[src/rtl/gauss_conv_mac.sv]
// Gaussian convolution MAC: one tap per cycle, then a 32-step restoring divide by the kernel weight sum.
// Build option GAUSS_ROUND_EN: adds sum>>1 to the dividend for round-half-up (truncation otherwise).
module gauss_conv_mac #(
  parameter  int MAX_KERNAL = 7,
  parameter  int ACC_W      = 32,
  localparam int KW         = $clog2(MAX_KERNAL)
) (
  input  logic                                         clk,
  input  logic                                         n_rst,
  input  logic                                         kernel_load,
  input  logic [MAX_KERNAL-1:0][MAX_KERNAL-1:0][7:0]   kernel,
  input  logic [31:0]                                  kernel_sum,
  input  logic [KW-1:0]                                kernel_size,
  input  logic                                         win_valid,
  output logic                                         win_ready,
  input  logic [MAX_KERNAL-1:0][MAX_KERNAL-1:0][7:0]   window,
  output logic                                         out_valid,
  input  logic                                         out_ready,
  output logic [7:0]                                   out_pixel,
  output logic                                         div_zero,
  output logic                                         busy
);

  localparam int CW = $clog2(ACC_W);

  typedef enum logic [1:0] {IDLE, MAC, DIV, OUT} state_t;
  state_t state, state_nxt;

  logic [MAX_KERNAL-1:0][MAX_KERNAL-1:0][7:0] kern_q, win_q;
  logic [31:0]      sum_q;
  logic [KW-1:0]    ksize_q, k_last, tx, ty;
  logic             kernel_valid;
  logic [ACC_W-1:0] acc, dvd, rem, acc_sum, round_add, rem_nxt, quo_nxt;
  logic [ACC_W:0]   trial, sum_ext, diff;
  logic [15:0]      prod;
  logic [CW-1:0]    div_cnt;
  logic             accept, last_tap, last_div, qbit, sum_zero;

  function automatic logic [KW-1:0] clamp_k(input logic [KW-1:0] k);
    if (k == '0)                      return KW'(1);
    else if (int'(k) > MAX_KERNAL)    return KW'(MAX_KERNAL);
    else                              return k;
  endfunction

  function automatic logic [7:0] sat8(input logic [ACC_W-1:0] q);
    return (q > ACC_W'(255)) ? 8'hFF : q[7:0];
  endfunction

  assign win_ready = (state == IDLE) && kernel_valid && !kernel_load;
  assign accept    = win_valid && win_ready;
  assign out_valid = (state == OUT);
  assign busy      = (state != IDLE);

  assign k_last   = ksize_q - KW'(1);
  assign last_tap = (tx == k_last) && (ty == k_last);
  assign last_div = (div_cnt == CW'(ACC_W - 1));
  assign sum_zero = (sum_q == '0);

  assign prod    = {8'd0, kern_q[ty][tx]} * {8'd0, win_q[ty][tx]};
  assign acc_sum = acc + ACC_W'(prod);
`ifdef GAUSS_ROUND_EN
  assign round_add = ACC_W'(sum_q >> 1);
`else
  assign round_add = '0;
`endif

  // Restoring divide step: remainder always stays below the divisor, so it fits ACC_W bits
  assign trial   = {rem, dvd[ACC_W-1]};
  assign sum_ext = (ACC_W+1)'(sum_q);
  assign qbit    = (trial >= sum_ext);
  assign diff    = trial - sum_ext;
  assign rem_nxt = qbit ? diff[ACC_W-1:0] : trial[ACC_W-1:0];
  assign quo_nxt = sum_zero ? '0 : {dvd[ACC_W-2:0], qbit};

  always_comb begin
    state_nxt = state;
    case (state)
      IDLE: if (accept)    state_nxt = MAC;
      MAC:  if (last_tap)  state_nxt = DIV;
      DIV:  if (last_div)  state_nxt = OUT;
      OUT:  if (out_ready) state_nxt = IDLE;
      default:             state_nxt = IDLE;
    endcase
  end

  always_ff @(posedge clk) begin
    if (!n_rst) begin
      state        <= IDLE;
      kernel_valid <= 1'b0;
      kern_q       <= '0;
      sum_q        <= '0;
      ksize_q      <= '0;
      tx           <= '0;
      ty           <= '0;
      div_cnt      <= '0;
      out_pixel    <= '0;
      div_zero     <= 1'b0;
    end else begin
      state <= state_nxt;
      case (state)
        IDLE: begin
          if (kernel_load) begin
            kern_q       <= kernel;
            sum_q        <= kernel_sum;
            ksize_q      <= clamp_k(kernel_size);
            kernel_valid <= 1'b1;
          end
          if (accept) begin
            tx      <= '0;
            ty      <= '0;
            div_cnt <= '0;
          end
        end
        MAC: begin
          if (tx == k_last) begin
            tx <= '0;
            ty <= ty + KW'(1);
          end else begin
            tx <= tx + KW'(1);
          end
        end
        DIV: begin
          div_cnt <= div_cnt + CW'(1);
          if (sum_zero) div_zero <= 1'b1;
          if (last_div) out_pixel <= sat8(quo_nxt);
        end
        default: ;
      endcase
    end
  end

  // Datapath registers carry no reset; they are always reloaded before use
  always_ff @(posedge clk) begin
    case (state)
      IDLE: if (accept) begin
        win_q <= window;
        acc   <= '0;
      end
      MAC: begin
        acc <= acc_sum;
        if (last_tap) begin
          dvd <= acc_sum + round_add;
          rem <= '0;
        end
      end
      DIV: begin
        dvd <= quo_nxt;
        if (!sum_zero) rem <= rem_nxt;
      end
      default: ;
    endcase
  end

endmodule

[config.mk]
export PLATFORM = ihp-sg13g2
export DESIGN_NAME = gauss_conv_mac
export DESIGN_NICKNAME = d
export VERILOG_FILES = /design/src/rtl/gauss_conv_mac.sv
export SDC_FILE = /design/constraint.sdc
export NUM_CORES = 2
export LEC_CHECK = 0
export ABC_AREA = 1
export BUFFER_PORTS_ARGS = -buffer_cell sg13g2_buf_2
export CAP_MARGIN = 20
export CORE_MARGIN = 25
export CORE_UTILIZATION = 59
export CTS_BUF_LIST = sg13g2_buf_8
export DETAILED_ROUTE_END_ITERATION = 10
export PLACE_DENSITY = 0.89
export SETUP_SLACK_MARGIN = 0.15
export SKIP_LAST_GASP = 1
export SYNTH_ARGS = -nofsm -noshare
export SYNTH_HDL_FRONTEND = slang
export SYNTH_SLANG_ARGS = --single-unit
[constraint.sdc]
create_clock -name clk -period 4.2 [get_ports clk]
set_input_delay 0.21 -clock clk [delete_from_list [all_inputs] [get_ports clk]]
set_output_delay 0.21 -clock clk [all_outputs]
set_load 0.01 [all_outputs]
[ihp-sg13g2_excerpts/config.mk]
# Some lines of ihp-sg13g2/config.mk
# A value set with ?= is a default, which the design's own settings replace.
export DONT_USE_CELLS += \
sg13g2_lgcp_1 \
sg13g2_sighold \
sg13g2_slgcp_1 \
sg13g2_dfrbp_2
export MIN_ROUTING_LAYER    ?= Metal2
export MAX_ROUTING_LAYER    ?= Metal5
[ihp-sg13g2_excerpts/tech.lef]
# Some lines of ihp-sg13g2/lef/sg13g2_tech.lef
LAYER Metal2
  TYPE ROUTING ;
  DIRECTION VERTICAL ;
  PITCH 0.48 ;
  WIDTH 0.20 ;
END Metal2
LAYER Metal3
  TYPE ROUTING ;
  DIRECTION HORIZONTAL ;
  PITCH 0.42 ;
  WIDTH 0.20 ;
END Metal3
LAYER Metal4
  TYPE ROUTING ;
  DIRECTION VERTICAL ;
  PITCH 0.48 ;
  WIDTH 0.20 ;
END Metal4
LAYER Metal5
  TYPE ROUTING ;
  DIRECTION HORIZONTAL ;
  PITCH 0.42 ;
  WIDTH 0.20 ;
END Metal5
# Some lines of ihp-sg13g2/lef/sg13g2_stdcell.lef
SITE CoreSite
  CLASS CORE ;
  SIZE 0.48 BY 3.78 ;
END CoreSite
[ihp-sg13g2_excerpts/setRC.tcl]
# Some lines of ihp-sg13g2/setRC.tcl
# Resistance in kohm and capacitance in pF, per um of wire. Final timing uses extracted values instead.
set_layer_rc -layer Metal2 -resistance 2.53519E-03 -capacitance 1.69121E-04
set_layer_rc -layer Metal3 -resistance 1.54329E-03 -capacitance 1.82832E-04
set_layer_rc -layer Metal4 -resistance 6.31424E-04 -capacitance 1.66454E-04
set_layer_rc -layer Metal5 -resistance 6.84051E-04 -capacitance 8.57431E-05
set_wire_rc -signal -resistance 2.07259E-03 -capacitance 1.73072E-04
set_wire_rc -clock -resistance 2.48603E-03 -capacitance 1.44812E-04
[ihp-sg13g2_excerpts/cells.lib]
/* Excerpt of the cell library that the flow read, with its values unchanged. It holds, for a
   selection of cell families, the type with the most total area after synthesis. It also covers
   part of the worst setup path after layout. Some of that path's arcs have their delay table, with
   only the index points near the path's slews and loads. Other cells, attributes and tables are
   omitted. */
/* ihp-sg13g2/lib/sg13g2_stdcell_typ_1p20V_25C.lib */
library (sg13g2_stdcell_typ_1p20V_25C) {
  delay_model : table_lookup;
  capacitive_load_unit (1,pf);
  leakage_power_unit : "1pW";
  time_unit : "1ns";
  voltage_unit : "1V";
  nom_temperature : 25;
  nom_voltage : 1.2;
  operating_conditions (sg13g2_stdcell_typ_1p20V_25C) {
    process : 1;
    temperature : 25;
    voltage : 1.2;
  }
  lu_table_template (TIMING_DELAY_7x7ds1) {
    variable_1 : input_net_transition;
    variable_2 : total_output_net_capacitance;
  }
  cell (sg13g2_a21oi_1) {
    area : 9.072;
    cell_leakage_power : 114.477;
    pin (Y) {
      direction : "output";
      function : "!((A1*A2)+B1)";
      max_capacitance : 0.3;
    }
    pin (A1) {
      direction : "input";
      capacitance : 0.00301392;
    }
    pin (A2) {
      direction : "input";
      capacitance : 0.00304949;
    }
    pin (B1) {
      direction : "input";
      capacitance : 0.00287829;
    }
  }
  cell (sg13g2_buf_16) {
    area : 45.36;
    pin (X) {
      direction : "output";
      function : "A";
      max_capacitance : 4.8;
      timing () {
        related_pin : "A";
        timing_sense : positive_unate;
        timing_type : combinational;
        cell_fall (TIMING_DELAY_7x7ds1) {
          index_1 ("0.0186, 0.0966");
          index_2 ("0.001, 0.3744");
          values ( \
            "0.0631229, 0.12956", \
            "0.100157, 0.167888" \
          );
        }
      }
    }
    pin (A) {
      direction : "input";
      capacitance : 0.0170499;
    }
  }
  cell (sg13g2_dfrbpq_1) {
    area : 48.9888;
    cell_leakage_power : 510.516;
    pin (Q) {
      direction : "output";
      function : "IQ";
      max_capacitance : 0.3;
    }
    pin (CLK) {
      direction : "input";
      capacitance : 0.00276968;
    }
    pin (D) {
      direction : "input";
      capacitance : 0.00141962;
    }
    pin (RESET_B) {
      direction : "input";
      capacitance : 0.00508666;
    }
    ff (IQ,IQN) {
      clear : "RESET_B'";
      clocked_on : "CLK";
      next_state : "D";
    }
  }
  cell (sg13g2_inv_16) {
    area : 34.4736;
    pin (Y) {
      direction : "output";
      function : "!(A)";
      max_capacitance : 4.8;
      timing () {
        related_pin : "A";
        timing_sense : negative_unate;
        timing_type : combinational;
        cell_fall (TIMING_DELAY_7x7ds1) {
          index_1 ("0.0186, 0.0966, 0.174");
          index_2 ("0.001, 0.3744, 0.624");
          values ( \
            "0.0189125, 0.0758374, 0.110636", \
            "0.0346355, 0.121172, 0.159142", \
            "0.0426883, 0.155225, 0.199779" \
          );
        }
      }
    }
    pin (A) {
      direction : "input";
      capacitance : 0.0435406;
    }
  }
  cell (sg13g2_mux2_1) {
    area : 18.144;
    cell_leakage_power : 246.339;
    pin (X) {
      direction : "output";
      function : "(!S*A0)+(S*A1)";
      max_capacitance : 0.3;
    }
    pin (A0) {
      direction : "input";
      capacitance : 0.00278055;
    }
    pin (A1) {
      direction : "input";
      capacitance : 0.00288461;
    }
    pin (S) {
      direction : "input";
      capacitance : 0.00505031;
    }
  }
  cell (sg13g2_nand2_1) {
    area : 7.2576;
    cell_leakage_power : 81.2456;
    pin (Y) {
      direction : "output";
      function : "!(A*B)";
      max_capacitance : 0.3;
    }
    pin (A) {
      direction : "input";
      capacitance : 0.00288593;
    }
    pin (B) {
      direction : "input";
      capacitance : 0.00297812;
    }
  }
  cell (sg13g2_nand2b_1) {
    area : 9.072;
    pin (Y) {
      direction : "output";
      function : "!(!A_N*B)";
      max_capacitance : 0.3;
      timing () {
        related_pin : "B";
        timing_sense : negative_unate;
        timing_type : combinational;
        cell_rise (TIMING_DELAY_7x7ds1) {
          index_1 ("0.0186, 0.0966");
          index_2 ("0.001, 0.0234");
          values ( \
            "0.0261567, 0.0904872", \
            "0.0523392, 0.133828" \
          );
        }
      }
    }
    pin (A_N) {
      direction : "input";
      capacitance : 0.00224218;
    }
    pin (B) {
      direction : "input";
      capacitance : 0.00302537;
    }
  }
  cell (sg13g2_nor2_2) {
    area : 10.8864;
    pin (Y) {
      direction : "output";
      function : "!(A+B)";
      max_capacitance : 0.3;
      timing () {
        related_pin : "B";
        timing_sense : negative_unate;
        timing_type : combinational;
        cell_rise (TIMING_DELAY_7x7ds1) {
          index_1 ("0.0186, 0.0966");
          index_2 ("0.001, 0.0234");
          values ( \
            "0.0310609, 0.0993172", \
            "0.0515849, 0.133242" \
          );
        }
      }
    }
    pin (A) {
      direction : "input";
      capacitance : 0.00580332;
    }
    pin (B) {
      direction : "input";
      capacitance : 0.00560432;
    }
  }
  cell (sg13g2_o21ai_1) {
    area : 9.072;
    cell_leakage_power : 126.64;
    pin (Y) {
      direction : "output";
      function : "!((A1+A2)*B1)";
      max_capacitance : 0.3;
      timing () {
        related_pin : "A2";
        timing_sense : negative_unate;
        timing_type : combinational;
        cell_rise (TIMING_DELAY_7x7ds1) {
          index_1 ("0.0186, 0.0966");
          index_2 ("0.001, 0.0234");
          values ( \
            "0.0584838, 0.216364", \
            "0.0878974, 0.251992" \
          );
        }
      }
    }
    pin (A1) {
      direction : "input";
      capacitance : 0.00337155;
    }
    pin (A2) {
      direction : "input";
      capacitance : 0.0033406;
    }
    pin (B1) {
      direction : "input";
      capacitance : 0.00320963;
    }
  }
}
-- Use of the excerpt's cells after synthesis
- instances and area (cell type ; count ; area (µm²)):
    dfrbpq_1 ; 938 ; 45951.5
    a21oi_1 ; 910 ; 8255.5
    nand2_1 ; 942 ; 6836.7
    o21ai_1 ; 683 ; 6196.2
    mux2_1 ; 239 ; 4336.4
    buf_16 ; 21 ; 952.6
    nand2b_1 ; 62 ; 562.5
    nor2_2 ; 27 ; 293.9
    types not in the excerpt (30) ; 2564 ; 21768.0
    total ; 6386 ; 95153.2

-- Slew, load and delay along the final worst setup path
Extracted parasitics: loads include the wires, and delays are computed at the effective capacitance, not at the whole load.
- kind: flip-flop to flip-flop
- launch clock arrival: 0.4648 ns
- arcs (cell type ; timing arc ; edges ; input wire delay (ns) ; slew at the input (ns) ; output load (pF) ; arc delay (ns) ; output arrival (ns)):
    dfrbpq_2 ; CLK->Q ; rise->rise ; 0.0000 ; 0.0374 ; 0.0313 ; 0.2237 ; 0.6885
    buf_16 ; A->X ; rise->rise ; 0.0005 ; 0.0744 ; 0.0979 ; 0.1007 ; 0.7896
    inv_16 ; A->Y ; rise->fall ; 0.0039 ; 0.0394 ; 0.1366 ; 0.0440 ; 0.8375
    buf_16 ; A->X ; fall->fall ; 0.0036 ; 0.0374 ; 0.0647 ; 0.0822 ; 0.9232
    buf_8 ; A->X ; fall->fall ; 0.0038 ; 0.0284 ; 0.1066 ; 0.1020 ; 1.0291
    buf_4 ; A->X ; fall->fall ; 0.0063 ; 0.0570 ; 0.0420 ; 0.1089 ; 1.1443
    nand2b_1 ; B->Y ; fall->rise ; 0.0012 ; 0.0462 ; 0.0099 ; 0.0633 ; 1.2088
    nand3_1 ; A->Y ; rise->fall ; 0.0002 ; 0.0568 ; 0.0163 ; 0.1530 ; 1.3620
    nand2_1 ; B->Y ; fall->rise ; 0.0004 ; 0.1553 ; 0.0206 ; 0.1472 ; 1.5095
    nand2_1 ; A->Y ; rise->fall ; 0.0006 ; 0.1202 ; 0.0079 ; 0.0935 ; 1.6036
    nor2_2 ; B->Y ; fall->rise ; 0.0001 ; 0.0708 ; 0.0150 ; 0.0928 ; 1.6965
    nor2_1 ; B->Y ; rise->fall ; 0.0003 ; 0.0836 ; 0.0096 ; 0.0673 ; 1.7641
    [18 not listed] ; - ; - ; - ; - ; - ; - ; -
    nand2_2 ; B->Y ; rise->fall ; 0.0001 ; 0.0441 ; 0.0154 ; 0.0739 ; 4.0515
    nand2_2 ; A->Y ; fall->rise ; 0.0003 ; 0.0727 ; 0.0104 ; 0.0502 ; 4.1020
    nand3_1 ; A->Y ; rise->fall ; 0.0002 ; 0.0439 ; 0.0090 ; 0.1025 ; 4.2046
    nand2_2 ; A->Y ; fall->rise ; 0.0001 ; 0.1014 ; 0.0182 ; 0.0739 ; 4.2786
    nand2_2 ; A->Y ; rise->fall ; 0.0003 ; 0.0593 ; 0.0064 ; 0.0518 ; 4.3307
    nand2_2 ; A->Y ; fall->rise ; 0.0001 ; 0.0454 ; 0.0100 ; 0.0414 ; 4.3721
    nand4_1 ; A->Y ; rise->fall ; 0.0001 ; 0.0402 ; 0.0154 ; 0.1806 ; 4.5528
    nor3_2 ; C->Y ; fall->rise ; 0.0002 ; 0.2132 ; 0.0286 ; 0.2328 ; 4.7858
    nand3_1 ; A->Y ; rise->fall ; 0.0006 ; 0.2269 ; 0.0078 ; 0.1479 ; 4.9343
    buf_2 ; A->X ; fall->fall ; 0.0000 ; 0.1203 ; 0.0132 ; 0.1215 ; 5.0558
    xnor2_1 ; B->Y ; fall->fall ; 0.0001 ; 0.0354 ; 0.0037 ; 0.0900 ; 5.1459
    o21ai_1 ; A2->Y ; fall->rise ; 0.0000 ; 0.0448 ; 0.0016 ; 0.0726 ; 5.2186
- arrival time: 5.2186 ns
- required time: 4.5227 ns
- path slack: -0.6959 ns

==> results by group <==
Outcome
  – Status: finished, violations left
  – Violated checks: fanout limit, setup timing

Power and ir drop
  – Logic pwr share: between 20% and 30%
  – Sequential fraction of design power: between 50% and 60%
  – Internal power consumption: around 21 mW
  – Part of the power in the clock network: approximately a fifth
  – Max VDD drop: about 15000 uV
  – Net switching component of the power: ~8.8 mW
  – Cell area power density: roughly 230 mW/mm^2
  – Switching fraction of total power: 29.4%
  – Static leakage: ~3000 nW

Route
  – Antenna violation net count after detailed routing: 0
  – DRT Metal2 WL: about 170 mm
  – DRC: 0
  – Avg Vias per Cell: slightly above 7
  – Wire length on Metal4: approximately 100 mm
  – Per-cell routed wire length: around 42 um
  – Iteration-0 DRC Markers: 11000
  – Total wire length after detailed routing: 411 mm
  – Number of detailed-route iterations in the first pass: 8
  – Via count of the routed design: roughly 69000
  – Metal3 WL: roughly 140 mm

Floorplanning
  – Height of the chip: about 450 um
  – Initial standard-cell utilization of the core: 59.8%
  – Die Span X: 452 um
  – Tap cell instance count: 0
  – Floorplan Core Area: 0.159 mm^2
  – Die Area: between 0.2 and 0.25 mm^2
  – Number of standard-cell rows in the floorplan: 105
  – Count of boundary I/O pins: between 800 and 900

Yosys
  – Register bit count reported by yosys: 938
  – Sequential share of the synthesized area: 48.3%
  – Warning count from the yosys run: 1
  – Average cell area after synthesis: between 10 and 15 um^2
  – Unique cell type count in the Yosys netlist: 38
  – Largest area contributor in the netlist: sg13g2_dfrbpq_1
  – Main area contributors after synthesis: sg13g2_dfrbpq_1 (48%), sg13g2_a21oi_1 (8.7%), sg13g2_nand2_1 (7.2%)
  – Leading register cell type out of synthesis: sg13g2_dfrbpq_1
  – Area of the mapped netlist: about 0.095 mm^2
  – Number of instances in the synthesized netlist: 6386
  – Area share of the largest cell type after synthesis: between 40 and 50%

Place
  – Standard cell area after detailed placement: 0.110 mm^2
  – Post-detail-place hpwl: around 230 mm
  – Count of input and output buffers: ~840
  – RD Place Congestion: 0.628

Timing
  – Final clock period utilization by the worst path: 117%
  – Final Setup Violations: 46
  – Slew Limit Fails: 0
  – Headroom to the max-slew limit: between 80% and 90%
  – Final critical delay including setup and external delays: between 4 and 5 ns
  – Hold Vio Cnt, Final: 0
  – Max Clock Skew: 0.0382 ns
  – Min Hold Slack: 0.0699 ns
  – Unrepaired setup endpoints after global routing: true
  – Actual slew at the worst max-slew pin: between 0.4 and 0.5 ns
  – Number of max-fanout violations in the final report: 1
  – Fmax: between 200 and 250 MHz
  – Worst Setup Slack, final: -0.696 ns

Clocking
  – Sink count of the clock tree: approximately 940
  – CTS clk-pin slew, worst paths: about 0.040 ns
  – CTS tree: done
  – Buffer type at the clock tree root: sg13g2_buf_8
  – Maximum count of clock buffers along a single path: 4
  – H-tree depth: 5
  – Inserted Clock Buffers: around 170
  – Later-pin clock latency in the skew report: slightly below 0.5 ns

Critical path
  – Critical path endpoint category: flop
  – Maximum cell stage delay along the critical path: roughly 0.23 ns
  – Data required time of the worst path: ~4.5 ns
  – Cell type with the highest occurrence count on the critical path: sg13g2_nand2_2
  – Setup CP Type: reg2reg
  – Biggest fanout along the worst timing path: 8
  – Delay-heaviest family, CP: simple AND/OR/NAND/NOR gates
  – CP bufs+invs: 9
  – Crit start category: flop
  – Cell with the largest stage delay on the worst path: sg13g2_nor3_2
  – Endpoint arrival time on the critical path: ~5.2 ns

Finish
  – Util after Layout: between 80 and 90%
  – Count of nets after finishing: 10500
  – Final instance area: between 0.1 and 0.15 mm^2
  – Layout area overhead: 38.2%
  – Fraction of layout instances using a drive strength above 1: 16.5%

GRT
  – Wire length of the first global-routing pass: 542 mm
  – Antenna violations before repair: 19
  – Global-route usage over all layers: between 20% and 30%
  – Via count of the first global-routing pass: 61100
  – GRT Residual Overflow: 0
  – Pin count of the biggest net entering global routing: 17

Worst hold path
  – Hold/Removal Path Class: in2reg

Run
  – Max-cap violations: 0
synth_stat cells, types with 3 or more instances:
library cell	count
sg13g2_mux2_1	239
sg13g2_nor2_2	27
sg13g2_buf_16	21
sg13g2_buf_4	46
sg13g2_nor2b_2	5
sg13g2_a21oi_1	910
sg13g2_or2_1	3
sg13g2_inv_2	6
sg13g2_nand2_1	942
sg13g2_buf_8	95
sg13g2_buf_1	275
sg13g2_nor2b_1	77
sg13g2_nor3_1	79
sg13g2_buf_2	28
sg13g2_nand2_2	59
sg13g2_a221oi_1	8
sg13g2_o21ai_1	683
sg13g2_inv_1	755
sg13g2_dfrbpq_1	938
sg13g2_xnor2_1	93
sg13g2_a22oi_1	31
sg13g2_and2_1	10
sg13g2_nor4_1	14
sg13g2_nand4_1	7
sg13g2_xor2_1	48
sg13g2_nand2b_1	62
sg13g2_a21oi_2	14
sg13g2_nor2_1	574
sg13g2_nand3_1	322
sg13g2_a21o_1	3
sequential cells by signal, indices dropped and copies added, names as in the netlist, 5 cells and up:
| name | flops |
|---|---|
| kern_q | 392 |
| win_q | 392 |
| acc | 32 |
| dvd | 32 |
| rem | 32 |
| sum_q | 32 |
| out_pixel | 8 |
| div_cnt | 5 |
metrics by stage:
step                      setup slack [ns]  power (mW)  TNS, ns  instances
after floorplan                      0.535        18.7        0       7323
after global placement             -0.0800        20.5   -0.103       8508
after detailed placement            -0.283        20.8    -4.40       8508
after CTS                           0.0975        27.6        0       9627
after global routing                -0.892        30.4   -32.35       9722
final                               -0.696        29.9   -23.43       9722
placed cells by master, fill, tap and decap left out, drive strengths merged, types with 14 or more instances in the layout:
master / count
nand3: 322
a21oi: 924
nor4: 14
dlygate4sd3: 802
nor2: 601
buf: 2050
nor3: 81
nand2b: 64
inv: 766
o21ai: 683
xnor2: 93
nor2b: 82
mux2: 239
xor2: 48
dfrbpq: 938
nand2: 1001
a22oi: 31
tiehi: 938
kinds of logic (layout without fill, tap and decap cells):
logic type,after synthesis,count (layout),share of synthesized area [%]
and+or+nand+nor,2189,2189,18.2
AOI/OAI and AO/OA,1649,1649,15.9
buffers and inverters,1229,3618,10.8
DFF,938,938,48.3
muxes,239,239,4.56
xor gates and xnor gates,141,141,2.15
other,1,948,0.00763
path summary, 6_finish.rpt:
check	startpoint	end	slack, ns	depth (start not counted)
setup / recovery	ty[0]$_SDFFE_PN0P_	acc[31]$_SDFFCE_PN0P_	-0.70	41
hold / removal	kernel[149]	kern_q[149]$_SDFFE_PN0P_	0.07	3
setup reg to reg	ty[0]$_SDFFE_PN0P_	acc[31]$_SDFFCE_PN0P_	-0.70	41
hold reg to reg	div_cnt[4]$_SDFFE_PN0P_	div_cnt[4]$_SDFFE_PN0P_	0.29	2
power by group through the flow:
| stage | clock network [mW] | logic, mW | registers (mW) |
|---|---|---|---|
| 2_1_floorplan | 0 | 3.83 | 14.9 |
| 3_3_place_gp | 0 | 5.41 | 15.1 |
| 3_5_place_dp | 0 | 5.64 | 15.2 |
| 4_1_cts | 5.50 | 6.95 | 15.1 |
| 5_1_grt | 6.10 | 8.88 | 15.4 |
| 6_report | 5.98 | 8.48 | 15.4 |
cell type report:
cell class / count / area, um^2
inverters: 764 / 4240
diodes: 10 / 54.4
fillers: 4927 / 27600
multi-input cells: 4218 / 39900
clock buffers: 177 / 4170
flip-flops and latches: 938 / 46000
tie cells: 938 / 6810
clock inverters: 2 / 18.1
repair buffers: 2675 / 30400
per-layer routing:
metal	vias up	part of all wire [%]	GRT usage, %
Metal4	1049	24	12.9
Metal3	8963	34	30.2
Metal5	-	1.3	0.200
Metal1	27200	-	-
Metal2	31500	40	56.9
tightest hold or removal path, delay by kind of cell:
family / cells / cell delay (ns)
AO/OA/AOI/OAI: 2 / 0.19
buffers and inverters: 1 / 0.05
what timing repair did:
item                       4_1_cts  5_1_grt
setup buffers                  156       67
gates resized for setup        293      138
hold buffers                   784       18
hold endpoints to repair       783       17
pin swaps                      125       84
setup endpoints to repair       63       82
Note: power is estimated with default switching activity, not from simulation.
